===== config.mk =====
export PLATFORM = ihp-sg13g2
export DESIGN_NAME = mem_bus_arbiter
export DESIGN_NICKNAME = d
export VERILOG_FILES = /design/src/rtl/mem_bus_pkg.sv /design/src/rtl/mem_req_latch.sv /design/src/rtl/mem_bus_arbiter.sv
export SDC_FILE = /design/constraint.sdc
export NUM_CORES = 1
export LEC_CHECK = 0
export BUFFER_PORTS_ARGS = -buffer_cell sg13g2_buf_4
export CAP_MARGIN = 20
export CORE_AREA = 17 17 226 229
export CTS_CLUSTER_DIAMETER = 60
export DETAILED_ROUTE_END_ITERATION = 8
export DIE_AREA = 0 0 243 246
export GPL_ROUTABILITY_DRIVEN = 0
export HOLD_SLACK_MARGIN = 0.03
export PLACE_DENSITY = 0.7
export REMOVE_ABC_BUFFERS = 1
export SETUP_SLACK_MARGIN = 0.05
export SLEW_MARGIN = 20
export SYNTH_ARGS = -nofsm -noshare
export SYNTH_HDL_FRONTEND = slang
export SYNTH_HIERARCHICAL = 1
export SYNTH_SLANG_ARGS = --single-unit

===== constraint.sdc =====
create_clock -name clk -period 3.5 [get_ports clk]
set_clock_uncertainty 0.15 [all_clocks]
set_input_delay 0.7 -clock clk [delete_from_list [all_inputs] [get_ports clk]]
set_output_delay 0.7 -clock clk [all_outputs]
set_load 0.05 [all_outputs]

===== src/rtl/mem_bus_pkg.sv =====
// Shared definitions for the RAM port arbiter slice.
//   arb_state_t            : arbiter FSM states (IDLE -> ISSUE -> WAIT -> IDLE)
//   GRANT_FETCH/GRANT_DATA : grant / round-robin identifiers
//   DEFAULT_TIMEOUT_CYCLES : default watchdog limit in busy WAIT cycles
package mem_bus_pkg;

    typedef enum logic [1:0] {
        ARB_IDLE  = 2'd0,
        ARB_ISSUE = 2'd1,
        ARB_WAIT  = 2'd2
    } arb_state_t;

    localparam logic GRANT_FETCH = 1'b0;
    localparam logic GRANT_DATA  = 1'b1;

    localparam int unsigned DEFAULT_TIMEOUT_CYCLES = 255;

endpackage


===== src/rtl/mem_req_latch.sv =====
// Per-requester capture and result stage.
//   request/write/address/writeData : one-cycle request pulse and its operands
//   complete/completeData           : arbiter finishing this port's transaction
//   busy                            : request pending or in flight
//   latchWrite/latchAddress/latchWriteData : captured operands
//   resultData                      : read result, held until next completion
//   valid                           : one-cycle completion pulse
module mem_req_latch #(
    parameter int unsigned ADDRESS_WIDTH = 32,
    parameter int unsigned WORD_WIDTH    = 32
) (
    input  logic                     clk,
    input  logic                     reset,
    input  logic                     request,
    input  logic                     write,
    input  logic [ADDRESS_WIDTH-1:0] address,
    input  logic [WORD_WIDTH-1:0]    writeData,
    input  logic                     complete,
    input  logic [WORD_WIDTH-1:0]    completeData,
    output logic                     busy,
    output logic                     latchWrite,
    output logic [ADDRESS_WIDTH-1:0] latchAddress,
    output logic [WORD_WIDTH-1:0]    latchWriteData,
    output logic [WORD_WIDTH-1:0]    resultData,
    output logic                     valid
);

    // complete only arrives while busy, and requests are ignored while busy,
    // so the two branches never compete.
    always_ff @(posedge clk or negedge reset) begin
        if (!reset) begin
            busy           <= 1'b0;
            latchWrite     <= 1'b0;
            latchAddress   <= '0;
            latchWriteData <= '0;
            resultData     <= '0;
            valid          <= 1'b0;
        end else begin
            valid <= complete;
            if (complete) begin
                busy <= 1'b0;
                if (!latchWrite) begin
                    resultData <= completeData;
                end
            end else if (request && !busy) begin
                busy           <= 1'b1;
                latchWrite     <= write;
                latchAddress   <= address;
                latchWriteData <= writeData;
            end
        end
    end

endmodule


===== src/rtl/mem_bus_arbiter.sv =====
// Shares one RAM port between instruction fetch and the load/store unit.
//   fetch*  : fetch requester (read only), result fetchData + fetchValid
//   data*   : load/store requester, result dataReadData + dataValid
//   ram*    : RAM side; ramRequest pulses for one cycle, address/data held
//   timeoutError : pulses with the valid of a transaction aborted by the watchdog
module mem_bus_arbiter
    import mem_bus_pkg::*;
#(
    parameter int unsigned ADDRESS_WIDTH  = 32,
    parameter int unsigned WORD_WIDTH     = 32,
    parameter int unsigned TIMEOUT_CYCLES = DEFAULT_TIMEOUT_CYCLES
) (
    input  logic                     clk,
    input  logic                     reset,
    input  logic                     fetchRequest,
    input  logic [ADDRESS_WIDTH-1:0] fetchAddress,
    output logic                     fetchBusy,
    output logic [WORD_WIDTH-1:0]    fetchData,
    output logic                     fetchValid,
    input  logic                     dataRequest,
    input  logic                     dataWrite,
    input  logic [ADDRESS_WIDTH-1:0] dataAddress,
    input  logic [WORD_WIDTH-1:0]    dataWriteData,
    output logic                     dataBusy,
    output logic [WORD_WIDTH-1:0]    dataReadData,
    output logic                     dataValid,
    output logic                     timeoutError,
    output logic                     ramRequest,
    output logic                     ramWrite,
    output logic [ADDRESS_WIDTH-1:0] ramAddress,
    output logic [WORD_WIDTH-1:0]    ramWriteData,
    input  logic [WORD_WIDTH-1:0]    ramData,
    input  logic                     ramBusy
);

    localparam int unsigned WD_W = $clog2(TIMEOUT_CYCLES + 1);

    arb_state_t             state;
    logic                   grant;
    logic                   lastGrant;
    logic [WD_W-1:0]        watchdog;

    logic                     fetchLatchWrite, dataLatchWrite;
    logic [ADDRESS_WIDTH-1:0] fetchLatchAddress, dataLatchAddress;
    logic [WORD_WIDTH-1:0]    fetchLatchWriteData, dataLatchWriteData;

    logic                  bothPending;
    logic                  winner;
    logic                  abort;
    logic                  finish;
    logic                  fetchComplete, dataComplete;
    logic [WORD_WIDTH-1:0] completeData;

    always_comb begin
        bothPending   = fetchBusy && dataBusy;
        winner        = bothPending ? ~lastGrant : (dataBusy ? GRANT_DATA : GRANT_FETCH);
        // Abort on the busy WAIT edge that would bring the count to TIMEOUT_CYCLES.
        abort         = (state == ARB_WAIT) && ramBusy && (watchdog == WD_W'(TIMEOUT_CYCLES - 1));
        finish        = (state == ARB_WAIT) && (!ramBusy || abort);
        fetchComplete = finish && (grant == GRANT_FETCH);
        dataComplete  = finish && (grant == GRANT_DATA);
        completeData  = abort ? '0 : ramData;
    end

    mem_req_latch #(
        .ADDRESS_WIDTH(ADDRESS_WIDTH),
        .WORD_WIDTH   (WORD_WIDTH)
    ) u_fetch_latch (
        .clk           (clk),
        .reset         (reset),
        .request       (fetchRequest),
        .write         (1'b0),
        .address       (fetchAddress),
        .writeData     ('0),
        .complete      (fetchComplete),
        .completeData  (completeData),
        .busy          (fetchBusy),
        .latchWrite    (fetchLatchWrite),
        .latchAddress  (fetchLatchAddress),
        .latchWriteData(fetchLatchWriteData),
        .resultData    (fetchData),
        .valid         (fetchValid)
    );

    mem_req_latch #(
        .ADDRESS_WIDTH(ADDRESS_WIDTH),
        .WORD_WIDTH   (WORD_WIDTH)
    ) u_data_latch (
        .clk           (clk),
        .reset         (reset),
        .request       (dataRequest),
        .write         (dataWrite),
        .address       (dataAddress),
        .writeData     (dataWriteData),
        .complete      (dataComplete),
        .completeData  (completeData),
        .busy          (dataBusy),
        .latchWrite    (dataLatchWrite),
        .latchAddress  (dataLatchAddress),
        .latchWriteData(dataLatchWriteData),
        .resultData    (dataReadData),
        .valid         (dataValid)
    );

    always_ff @(posedge clk or negedge reset) begin
        if (!reset) begin
            state        <= ARB_IDLE;
            grant        <= GRANT_FETCH;
            lastGrant    <= GRANT_DATA;
            watchdog     <= '0;
            ramRequest   <= 1'b0;
            ramWrite     <= 1'b0;
            ramAddress   <= '0;
            ramWriteData <= '0;
            timeoutError <= 1'b0;
        end else begin
            ramRequest   <= 1'b0;
            timeoutError <= 1'b0;
            case (state)
                ARB_IDLE: begin
                    if (fetchBusy || dataBusy) begin
                        grant <= winner;
                        // Round-robin pointer only moves when there was a real contest.
                        if (bothPending) begin
                            lastGrant <= winner;
                        end
                        // RAM operands are registered here so they are stable for ISSUE and WAIT.
                        ramRequest   <= 1'b1;
                        ramWrite     <= (winner == GRANT_DATA) ? dataLatchWrite     : fetchLatchWrite;
                        ramAddress   <= (winner == GRANT_DATA) ? dataLatchAddress   : fetchLatchAddress;
                        ramWriteData <= (winner == GRANT_DATA) ? dataLatchWriteData : fetchLatchWriteData;
                        state        <= ARB_ISSUE;
                    end
                end
                ARB_ISSUE: begin
                    watchdog <= '0;
                    state    <= ARB_WAIT;
                end
                ARB_WAIT: begin
                    if (finish) begin
                        timeoutError <= abort;
                        state        <= ARB_IDLE;
                    end else if (ramBusy) begin
                        watchdog <= watchdog + WD_W'(1);
                    end
                end
                default: state <= ARB_IDLE;
            endcase
        end
    end

endmodule

### After elaboration in Yosys (flattened, before gate mapping)

Index checks and enable logic that the tools add are counted.

| cells by class | value |
|---|---|
| add/sub/neg operators | 1 |
| equality and inequality tests | 7 |
| multiplexer cells | 20 |
| bitwise logic cells | 5 |
| reduce and logical (&&, ||, !) cells | 24 |

Operators by type and width:

| operator | number |
|---|---|
| 32-bit two-way mux | 3 |
| 8-bit two-way mux | 2 |
| 8-bit one-hot mux with 2 select lines | 1 |
| 1-bit two-way mux | 11 |
| 2-bit AND reduction | 5 |
| 8-bit by 1-bit adder with 8-bit output (second input constant) | 1 |
| 8-bit equality test (second input constant) | 1 |
| 1-bit logical AND | 8 |
| 2-bit != test (second input constant) | 4 |
| 2-bit one-hot mux with 3 select lines | 1 |
| 3-bit AND reduction | 2 |
| 2-bit nonzero test | 3 |
| 1-bit inverter | 5 |
| 2-bit two-way mux | 2 |
| 1-bit logical NOT | 3 |
| 2-bit by 1-bit equality test with 1-bit output (second input constant) | 1 |
| 2-bit equality test (second input constant) | 1 |
| 2-bit logical NOT | 1 |
| 1-bit logical OR | 2 |

| storage, ports and cells | value |
|---|---|
| bits in registers | 244 |
| input bits | 134 |
| output and inout port bits | 135 |
| word-level logic and storage cells | 76 |

### Depth between registers and ports, before layout

Gate-level depths: netlist of run 1.

| depth | value |
|---|---|
| word-level depth | 8 |
| gate-level depth with buffers | 9 |
| mapped depth without buffers | 6 |

### Hierarchy

Netlist of run 1, hierarchy kept.

Modules (own cells, without submodules):

| module | instances | cells each | area each (um^2) | sequential area each (um^2) |
|---|---|---|---|---|
| mem_req_latch | 2 | 212 | 6885.6 | 4849.9 |
| mem_bus_arbiter | 1 | 336 | 7682.1 | 3870.1 |

### Least setup slack after synthesis of run 1

OpenSTA, ideal clock, no wires.

| timing | value |
|---|---|
| path type | input-to-reg |
| start point | in ramBusy |
| end point | reg u_data_latch.latchAddress[0] |
| setup time | 0.122 ns |
| arrival | 1.451 ns |
| data required time | 3.228 ns |
| setup slack | 1.777 ns |
| cell stages on the path | 7 |
| buffers on the path | 3 |
| cells stage by stage | buf_4 -> nand2b_1 -> and3_1 -> nor3_2 -> buf_8 -> buf_8 -> mux2_1 |

| between the ends | value |
|---|---|
| cells in the longest elaborated chain, start to end | 7 |
| elaborated cells between the ends (all ways) | 8 |
| classes of those cells | 1 x bitwise; 7 x reduce/logical |

RTL lines:

| item | line | text |
|---|---|---|
| from (decl) | mem_bus_arbiter.sv:33 | `input logic ramBusy` |
| 1-bit logical AND (2 in a row) | mem_bus_arbiter.sv:58 | `abort = (state == ARB_WAIT) && ramBusy && (watchdog == WD_W'(TIMEOUT_CYCLES - 1));` |
| 1-bit logical OR * | mem_bus_arbiter.sv:59 | `finish = (state == ARB_WAIT) && (!ramBusy \|\| abort);` |
| 1-bit logical AND * | mem_bus_arbiter.sv:59 |  |
| 1-bit logical AND * | mem_bus_arbiter.sv:61 | `dataComplete = finish && (grant == GRANT_DATA);` |
| named net dataComplete | mem_bus_arbiter.sv:51 | `logic fetchComplete, dataComplete;` |
| 1-bit inverter (no line) * | n/a |  |
| 2-bit AND reduction (no line) * | n/a |  |
| to (signal assigned) | mem_req_latch.sv:48 | `latchAddress <= address;` |
| to (decl) | mem_req_latch.sv:22 | `output logic [ADDRESS_WIDTH-1:0] latchAddress,` |

Mark *: on every way through the listed nets, which the timed path passes. The rest lies on a longest branch.
A chain may end at the register's enable or synchronous reset.

### Worst setup path after layout of run 1

| timing | value |
|---|---|
| start point | reg watchdog[3] |
| end point | reg u_fetch_latch.resultData[6] |

| between the ends | value |
|---|---|
| cells in the longest elaborated chain, start to end | 5 |
| elaborated cells between the ends (all ways) | 6 |
| classes of those cells | 1 x eq/ne; 1 x mux; 4 x reduce/logical |

RTL lines:

| item | line | text |
|---|---|---|
| from (decl) | mem_bus_arbiter.sv:41 | `logic [WD_W-1:0] watchdog;` |
| from (signal assigned) | mem_bus_arbiter.sv:144 | `watchdog <= watchdog + WD_W'(1);` |
| 8-bit equality test | mem_bus_arbiter.sv:58 |  |
| 1-bit logical AND | mem_bus_arbiter.sv:58 |  |
| 1-bit logical OR | mem_bus_arbiter.sv:59 |  |
| 1-bit logical AND | mem_bus_arbiter.sv:59 |  |
| 1-bit logical AND | mem_bus_arbiter.sv:60 | `fetchComplete = finish && (grant == GRANT_FETCH);` |
| named net fetchComplete | mem_bus_arbiter.sv:51 |  |
| to (signal assigned) | mem_req_latch.sv:43 | `resultData <= completeData;` |
| to (decl) | mem_req_latch.sv:24 | `output logic [WORD_WIDTH-1:0] resultData,` |

The timed path passes the listed nets, and every way through them passes these cells.

==> results.toml, run 1 <==
[floorplanning]
taps = 0
chipWidth_um = 243
ios = 269
fp-row-count = 55
start_util_pct = 49.53
die_h_um = 246
dieArea_mm2 = 0.05978
core-area_mm2 = 0.04331

[grt]
overflow = 0
grt_pass1_vias = 8019
grt_max_degree = 9
antenna_found_initial = 0
grt_pass1_wl_um = 59460
grt_use_total_pct = 8.557

[timing]
relSlewSlack_pct = 84.63
period_share_pct = 63.09
drv_fanout = 0
fmax_mhz = 452.9
min_period_ps = 2208
setup_viol = 0
maxSlewViolCount = 0
tightest_slew_ps = 385.3
hold_ws_ps = 137.2
hold_viol = 0
rsz0062_at_grt = "false"

[logic_synthesis]
synth_area_mm2 = 0.02145
ys_ff_latch = 277
yosysWarnings = 5
synth-seq-area-share_pct = 63.25
postSynthAreaPerCell_um2 = 28.23
netlist_instances = 760
synth_top_flop_cell = "dfrbpq_1"
yosysUniqueCellTypes = 30

[routing]
post_drt_wl_per_cell_um = 33.34
ant_nets = 0
wl_um = 39240
drtPass1Iterations = 4
route.vias.total = 6799
via_per_inst = 5.777
first_iter_violations = 222
drc_errors = 0

[final_layout]
most-common-layout-cells = "mux2_1, dfrbpq_1, buf_4"
diodes = 0
final_nets = 1302
final_util_pct = 63.67
syn_to_final_growth_pct = 28.53
drive_above_1_share_pct = 30.67
final_common_cell = "mux2_1"
stdcell_area_mm2 = 0.02757

[worst_setup_path]
crit_arrival_ps = 2240
cp_max_fo = 8
r2r_start = "watchdog[3]"
cpMaxStageDelayCell = "nor2b_1"
r2r_cells = 8
crit_start = "watchdog[3]"
worst_setup_path_endpoint = "u_fetch_latch/resultData[6]"
r2r_end = "u_fetch_latch/resultData[6]"
cp_data_required_time_ps = 3530
crit_chain = "nand3_1 > nor4_2 > nand2b_1 > and2_1 > nor2b_1 > buf_2 > buf_1 > mux2_1"
path_class = "flop to flop"
start_kind = "flop"
reg2reg_slack_ps = 1290
end_kind = "flop"
critical-path-max-stage-delay_ps = 340

[clocking]
cts_sinks = 277
tritoncts = "done"
root_buffer = "buf_8"
clockBufferDepth = 3
postCtsSetupBuffers = 0
cts_made_buffers = 45
clkSlewWorstSetupHoldPaths_ps = 30
htreeDepth = 3
clkLatencyLatePin_ps = 300
post_cts_resized = 0
cts_hold_buf = 0

[placement]
placed_cell_area_mm2 = 0.02550
port_buffers = 268
dp_hpwl_um = 31450

[outcome]
status = "complete, no violations"

[power]
power_leakage_nw = 1241
ir_drop_mv = 9.191
p_total_mw = 14.27
power_per_cell_area_mw_per_mm2 = 517.4

[flow_run]
cap_viol_max_count = 0

[worst_hold_path]
holdCritPathClass = "flop to flop"
## where the power goes
part / switching (mW) / total, mW / internal [mW]
logic: 2.21 / 4.53 / 2.33
registers: 0.569 / 6.96 / 6.40
clock network: 0.918 / 2.77 / 1.85
total: 3.69 / 14.3 / 10.6
## final cells by class
type | count | area (µm²)
clock buffers | 49 | 2027
clock inverters | 7 | 45.36
fillers | 1947 | 15740
inverters | 9 | 48.99
multi-input cells | 427 | 6965
flip-flops and latches | 277 | 13570
tie cells | 33 | 239.5
repair buffers | 375 | 4678
## metrics by stage
stage | setup WS [ps] | setup TNS [ps] | instances
6_report | 1292 | 0 | 1177
4_1_cts | 1287 | 0 | 1177
2_1_floorplan | -200.1 | -13000 | 746
3_3_place_gp | 1058 | 0 | 1121
3_5_place_dp | 1031 | 0 | 1121
5_1_grt | 1159 | 0 | 1177
## synthesized netlist by cell type, drive strengths merged, types with 2 or more instances
cell type | n | area (µm²)
a21oi | 10 | 96.16
and2 | 2 | 18.14
and3 | 2 | 25.40
buf | 46 | 861.8
dfrbpq | 277 | 13570
inv | 9 | 48.99
mux2 | 325 | 5897
nand2 | 9 | 65.32
nand2b | 7 | 63.50
nand3 | 7 | 63.50
nand4 | 2 | 21.77
nor2 | 5 | 36.29
nor2b | 34 | 413.7
nor3 | 8 | 87.09
nor4 | 2 | 32.66
o21ai | 8 | 72.58
or2 | 2 | 18.14
## how the worst min path moves through the flow
stage                     startpoint         to  slack (ps)  cells after the start
after detailed placement   lastGrant  lastGrant         130                      1
final                      lastGrant  lastGrant         140                      1
after floorplan            lastGrant  lastGrant         110                      1
after global placement     lastGrant  lastGrant         130                      1
after global routing       lastGrant  lastGrant         150                      1
after CTS                  lastGrant  lastGrant         140                      1
## cells by family (layout without fill, tap and decap cells)
group | count (synthesis) | count (layout) | share of synthesized area [%]
XOR/XNOR | 1 | 1 | 0.06766
buffers and inverters | 55 | 440 | 4.246
other | 1 | 33 | 0.03383
flip-flops | 277 | 277 | 63.25
AND/OR/NAND/NOR | 82 | 82 | 4.076
AO/OA/AOI/OAI | 19 | 19 | 0.8371
multiplexers | 325 | 325 | 27.49
## sequential cells by signal (all words and copies together), names as in the netlist
signal,flops
u_fetch_latch/resultData,32
u_fetch_latch/latchWrite,1
u_data_latch/latchAddress,32
u_data_latch/latchWriteData,32
ramWrite,1
u_fetch_latch/valid,1
ramRequest,1
lastGrant,1
u_data_latch/busy,1
u_fetch_latch/latchWriteData,32
ramWriteData,32
state,2
u_fetch_latch/latchAddress,32
u_data_latch/resultData,32
u_fetch_latch/busy,1
u_data_latch/valid,1
grant,1
u_data_latch/latchWrite,1
watchdog,8
ramAddress,32
timeoutError,1
## routing by layer
layer / GRT usage (%) / routed length, µm / up-vias
Metal5: 0 / 0 / -
Metal4: 0.07139 / 112 / 0
Metal3: 15.30 / 19590 / 18
Metal2: 19.13 / 19540 / 3076
Metal1: - / - / 3705
## worst max-delay path, delay by kind of cell, from the launching register on
family / cells / cell delay [ps]
buf+inv: 2 / 480
flops: 1 / 230
mux: 1 / 210
simple gates: 5 / 1010
(Power assumes the default switching activity.)
==> run 2, diff against run 1 <==
ABC_AREA = 1   (was unset)
CORE_AREA = 17 17 229 232   (was 17 17 226 229)
DIE_AREA = 0 0 246 249   (was 0 0 243 246)
clock period = 2.1 ns   (was 3.5 ns; I/O delays follow)
==> results.toml, run 2 <==
[worst_setup_path]
critical-path-max-stage-delay_ps = 220
crit_chain = "nand2_1 > nor2b_1 > nand3_1 > nand2_1 > nand2_1 > nor2b_1 > nor2_2 > nand2_1 > buf_2 > buf_1 > nand2_1 > nand2_1"
start_kind = "flop"
end_kind = "flop"
path_class = "flop to flop"
critPathTopFamily = "simple AND/OR/NAND/NOR gates"
cpMaxStageDelayCell = "dfrbpq_1"
crit_top_cell = "nand2_1"
cp_data_required_time_ps = 2130
worst-path-buf-inv = 2
cp_max_fo = 8
crit_arrival_ps = 1860

[logic_synthesis]
netlist_instances = 1333
synth_area_mm2 = 0.02218
yosysWarnings = 5
yosys.area.top_type = "dfrbpq_1"
synthTopCellsByCount = "nand2_1, dfrbpq_1, inv_1, nand3_1, o21ai_1"
ys_ff_latch = 277
synth-seq-area-share_pct = 61.19
yosysTopAreaCellShare_pct = 61.19
synth_top_flop_cell = "dfrbpq_1"
yosys-top-cells-area = "dfrbpq_1, nand2_1, nand3_1, inv_1, a22oi_1"
yosysUniqueCellTypes = 21
postSynthAreaPerCell_um2 = 16.64
yosysMostFrequentCell = "nand2_1"

[timing]
period_share_pct = 86.89
fmax_mhz = 548.1
hold_viol = 0
setup_viol = 0
hold_ws_ps = 134.0
rsz0062_at_grt = "false"
drv_fanout = 0
tightest_slew_ps = 245.4
relSlewSlack_pct = 90.21
maxSlewViolCount = 0
min_period_ps = 1825

[routing]
route.vias.total = 10050
top_layer = "Metal4"
via_per_inst = 5.617
dr_wl_metal3_um = 22900
metal2Wirelength_um = 24310
wl_um = 47700
wl_metal4_um = 493
drc_errors = 0
post_drt_wl_per_cell_um = 26.66
ant_nets = 0
first_iter_violations = 516
drtPass1Iterations = 5

[floorplanning]
dieArea_mm2 = 0.06125
fp-row-count = 56
taps = 0
start_util_pct = 49.50
die_h_um = 249
core-area_mm2 = 0.04481
chipWidth_um = 246
ios = 269

[outcome]
status = "complete, no violations"

[clocking]
cts_hold_buf = 0
clkLatencyLatePin_ps = 300
cts_sinks = 277
clkSlewWorstSetupHoldPaths_ps = 30
htreeDepth = 3
root_buffer = "buf_8"
postCtsSetupBuffers = 0
tritoncts = "done"
cts_made_buffers = 45
clockBufferDepth = 3

[final_layout]
drive_above_1_share_pct = 20.18
seq_area_mm2 = 0.01357
fill_cells = 2165
diodes = 0
multi_input_comb_area_mm2 = 0.006822
syn_to_final_growth_pct = 30.46
final_util_pct = 64.57
stdcell_area_mm2 = 0.02893
most-common-layout-cells = "nand2_1, buf_4, dfrbpq_1"
final_nets = 1916
final_common_cell = "nand2_1"

[power]
power_leakage_nw = 1224
ir_drop_mv = 15.92
p_total_mw = 23.23
power_per_cell_area_mw_per_mm2 = 803.0

[worst_hold_path]
holdCritPathClass = "flop to flop"

[grt]
grt_use_total_pct = 10.18
overflow = 0
grt_max_degree = 9
grt_pass1_wl_um = 73580
antenna_found_initial = 0
grt_pass1_vias = 10640

[placement]
dp_hpwl_um = 37800
placed_cell_area_mm2 = 0.02684
port_buffers = 268

[flow_run]
cap_viol_max_count = 0
-- run 2: logic make-up (layout without fill, tap and decap cells) --
kind of cell | count (synthesis) | after routing | share of synthesized area (%)
simple gates | 620 | 620 | 21.84
other cells | 1 | 33 | 0.03273
compound gates | 200 | 200 | 8.702
buf+inv | 232 | 656 | 8.042
xor+xnor | 3 | 3 | 0.1964
flops | 277 | 277 | 61.19
-- run 2: per-layer routing --
metal | up-vias | track usage, %
Metal3 | 96 | 17.21
Metal1 | 5369 | -
Metal5 | - | 0
Metal4 | 0 | 0.05028
Metal2 | 4583 | 24.22
-- run 2: worst register-to-register path: stages (launching register included) --
cell	delay [ps]
dfrbpq_1	220
nand2_1	90
nor2b_1	120
nand3_1	150
nand2_1	50
nand2_1	100
nor2b_1	200
nor2_2	90
nand2_1	60
buf_2	150
buf_1	190
nand2_1	90
nand2_1	40
-- run 2: final timing paths --
| kind | start | end | slack [ps] | cells after the start |
|---|---|---|---|---|
| min in group asynchronous | reset | u_fetch_latch/latchWriteData[3] | 300 | 2 |
| setup / recovery | watchdog[2] | u_data_latch/latchAddress[20] | 280 | 12 |
| hold / removal | u_data_latch/latchAddress[21] | u_data_latch/latchAddress[21] | 130 | 2 |
| hold reg to reg | u_data_latch/latchAddress[21] | u_data_latch/latchAddress[21] | 130 | 2 |
| setup reg to reg | watchdog[2] | u_data_latch/latchAddress[20] | 280 | 12 |
| max in group asynchronous | reset | u_data_latch/resultData[20] | 920 | 4 |
-- run 2: per-stage QoR --
step / cells / TNS, ps / setup slack, ps
floorplan: 1275 / -249660 / -1921
global placement: 1735 / 0 / 163.9
detailed placement: 1735 / 0 / 128.9
CTS: 1789 / 0 / 249.6
global route: 1789 / 0 / 74.59
finish: 1789 / 0 / 275.4
-- run 2: report_power, final --
group	internal [mW]	total (mW)	switching [mW]
Combinational	2.51	7.05	4.54
Clock	3.15	4.71	1.57
Sequential	10.5	11.5	0.927
Total	16.2	23.2	7.03
-- run 2: cell type report --
cell class,instances,area share [%]
Sequential cell,277,46.90
Multi-Input combinational cell,823,23.58
Timing Repair Buffer,460,18.78
Clock buffer,51,7.168
Inverter,142,2.678
Tie cell,33,0.8277
Clock inverter,3,0.06898
-- run 2: timing repair --
action / CTS / global route
hold endpoints to repair: 0 / 0
gates resized for setup: 0 / 1
endpoints found under the setup margin: 0 / 1
==> run 3, diff against run 2 <==
--- a/config.mk
+++ b/config.mk
@@ -10,9 +10,11 @@
 export CAP_MARGIN = 20
-export CORE_AREA = 17 17 229 232
+export CELL_PAD_IN_SITES_DETAIL_PLACEMENT = 0
+export CELL_PAD_IN_SITES_GLOBAL_PLACEMENT = 1
+export CORE_AREA = 17 17 243 246
 export CTS_CLUSTER_DIAMETER = 60
 export DETAILED_ROUTE_END_ITERATION = 8
-export DIE_AREA = 0 0 246 249
+export DIE_AREA = 0 0 260 263
 export GPL_ROUTABILITY_DRIVEN = 0
 export HOLD_SLACK_MARGIN = 0.03
-export PLACE_DENSITY = 0.7
+export PLACE_DENSITY = 0.77
 export REMOVE_ABC_BUFFERS = 1
==> constraint.sdc (replaced) <==
create_clock -name clk -period 2.1 [get_ports clk]
set_clock_uncertainty 0.15 [all_clocks]
set_input_delay 0.315 -clock clk [delete_from_list [all_inputs] [get_ports clk]]
set_output_delay 0.315 -clock clk [all_outputs]
set_load 0.05 [all_outputs]
==> results.toml, run 3 (same netlist as run 2, synthesis figures left out) <==
[final_layout]
diodes = 0
final_common_cell = "nand2_1"
most-common-layout-cells = "nand2_1, dfrbpq_1, buf_4"
final_nets = 2016
fill_cells = 2646
stdcell_area_mm2 = 0.03042
syn_to_final_growth_pct = 37.16
final_util_pct = 59.46
fin_cells = 1893
drive_above_1_share_pct = 18.70

[floorplanning]
ios = 269
taps = 0
die_h_um = 263
start_util_pct = 43.35
fp-row-count = 60
dieArea_mm2 = 0.06838
chipWidth_um = 260
core-area_mm2 = 0.05117

[timing]
relSlewSlack_pct = 89.47
min_period_ps = 1754
fmax_mhz = 570.2
period_share_pct = 83.52
rsz0062_at_grt = "false"
drv_fanout = 0
tightest_slew_ps = 264.1
setup_viol = 0
maxSlewViolCount = 0
hold_viol = 0
tns_ps = 0

[routing]
dr_wl_metal3_um = 23490
via_per_inst = 5.363
wl_metal4_um = 360
route.vias.total = 10150
metal2Wirelength_um = 25130
ant_nets = 0
wl_um = 48980
drtPass1Iterations = 5
first_iter_violations = 510
drc_errors = 0
post_drt_wl_per_cell_um = 25.87

[grt]
grt_max_degree = 9
grt_use_total_pct = 9.389
grt_pass1_wl_um = 75840
grt_pass1_vias = 11000
overflow = 0
antenna_found_initial = 0

[placement]
placed_cell_area_mm2 = 0.02693
port_buffers = 268
dp.cells = 1752
dp_hpwl_um = 38980

[clocking]
cts_made_buffers = 47
tritoncts = "done"
clockBufferDepth = 3
cts_sinks = 277
root_buffer = "buf_8"
htreeDepth = 3
clkLatencyLatePin_ps = 310
clkSlewWorstSetupHoldPaths_ps = 20

[worst_hold_path]
holdCritPathClass = "input port to flop"

[worst_setup_path]
cp_data_required_time_ps = 2110
crit_arrival_ps = 1770
start_kind = "flop"
end_kind = "flop"
path_class = "flop to flop"
cp_max_fo = 8

[power]
p_total_mw = 23.46
ir_drop_mv = 14.29
power_per_cell_area_mw_per_mm2 = 771.3
power_leakage_nw = 1544

[outcome]
status = "complete, no violations"

[flow_run]
cap_viol_max_count = 0
## run 3: power by group
part / switching, mW / internal (mW)
logic: 4.59 / 2.63
clock network: 1.60 / 3.20
registers: 0.904 / 10.5
## run 3: cell type report
cell class	count	area, µm²	share of cell area [%]
tie cells	33	239.5	0.7873
clock inverters	9	67.13	0.2207
multi-input cells	823	6822	22.43
clock buffers	51	2096	6.889
repair buffers	558	6853	22.53
flip-flops and latches	277	13570	44.61
inverters	142	774.7	2.547
## run 3: critical path, stage by stage (launching register included)
cell,delay (ps)
dfrbpq_1,210
nand2_1,80
nor2b_1,120
nand3_1,140
nand2_1,50
nand2_1,80
nor2_1,160
nand2_1,200
buf_4,150
buf_1,150
o21ai_1,120
## run 3: timing repair
action                                  CTS  global route
gates resized for setup                   0             1
hold endpoints to repair                 77             4
hold buffers                             77             4
endpoints found under the setup margin    0            35
setup buffers                             0             0
## run 3: path summary, 6_finish.rpt
path / slack, ps / from / end / cells after the start
setup reg to reg: 350 / watchdog[2] / u_fetch_latch/resultData[7] / 10
min in group asynchronous: 70 / reset / ramAddress[16] / 1
max in group asynchronous: 1050 / reset / u_fetch_latch/resultData[18] / 4
hold / removal: 40 / fetchAddress[29] / u_fetch_latch/latchAddress[29] / 3
hold reg to reg: 130 / u_fetch_latch/latchAddress[21] / u_fetch_latch/latchAddress[21] / 2
setup / recovery: 350 / watchdog[2] / u_fetch_latch/resultData[7] / 10
## run 3: per-stage QoR
step	setup WS, ps	hold WS [ps]
floorplan	-1921	111.8
global placement	216.7	124.8
detailed placement	169.3	128.5
CTS	219.8	30.91
global route	86.47	32.84
finish	346.2	44.10
## run 3: metal layers
layer	global-route usage [%]	part of all wire [%]	vias up
Metal1	-	-	5582
Metal2	22.00	51	4502
Metal3	16.16	48	69
Metal4	0	0.74	0
Metal5	0	0	-
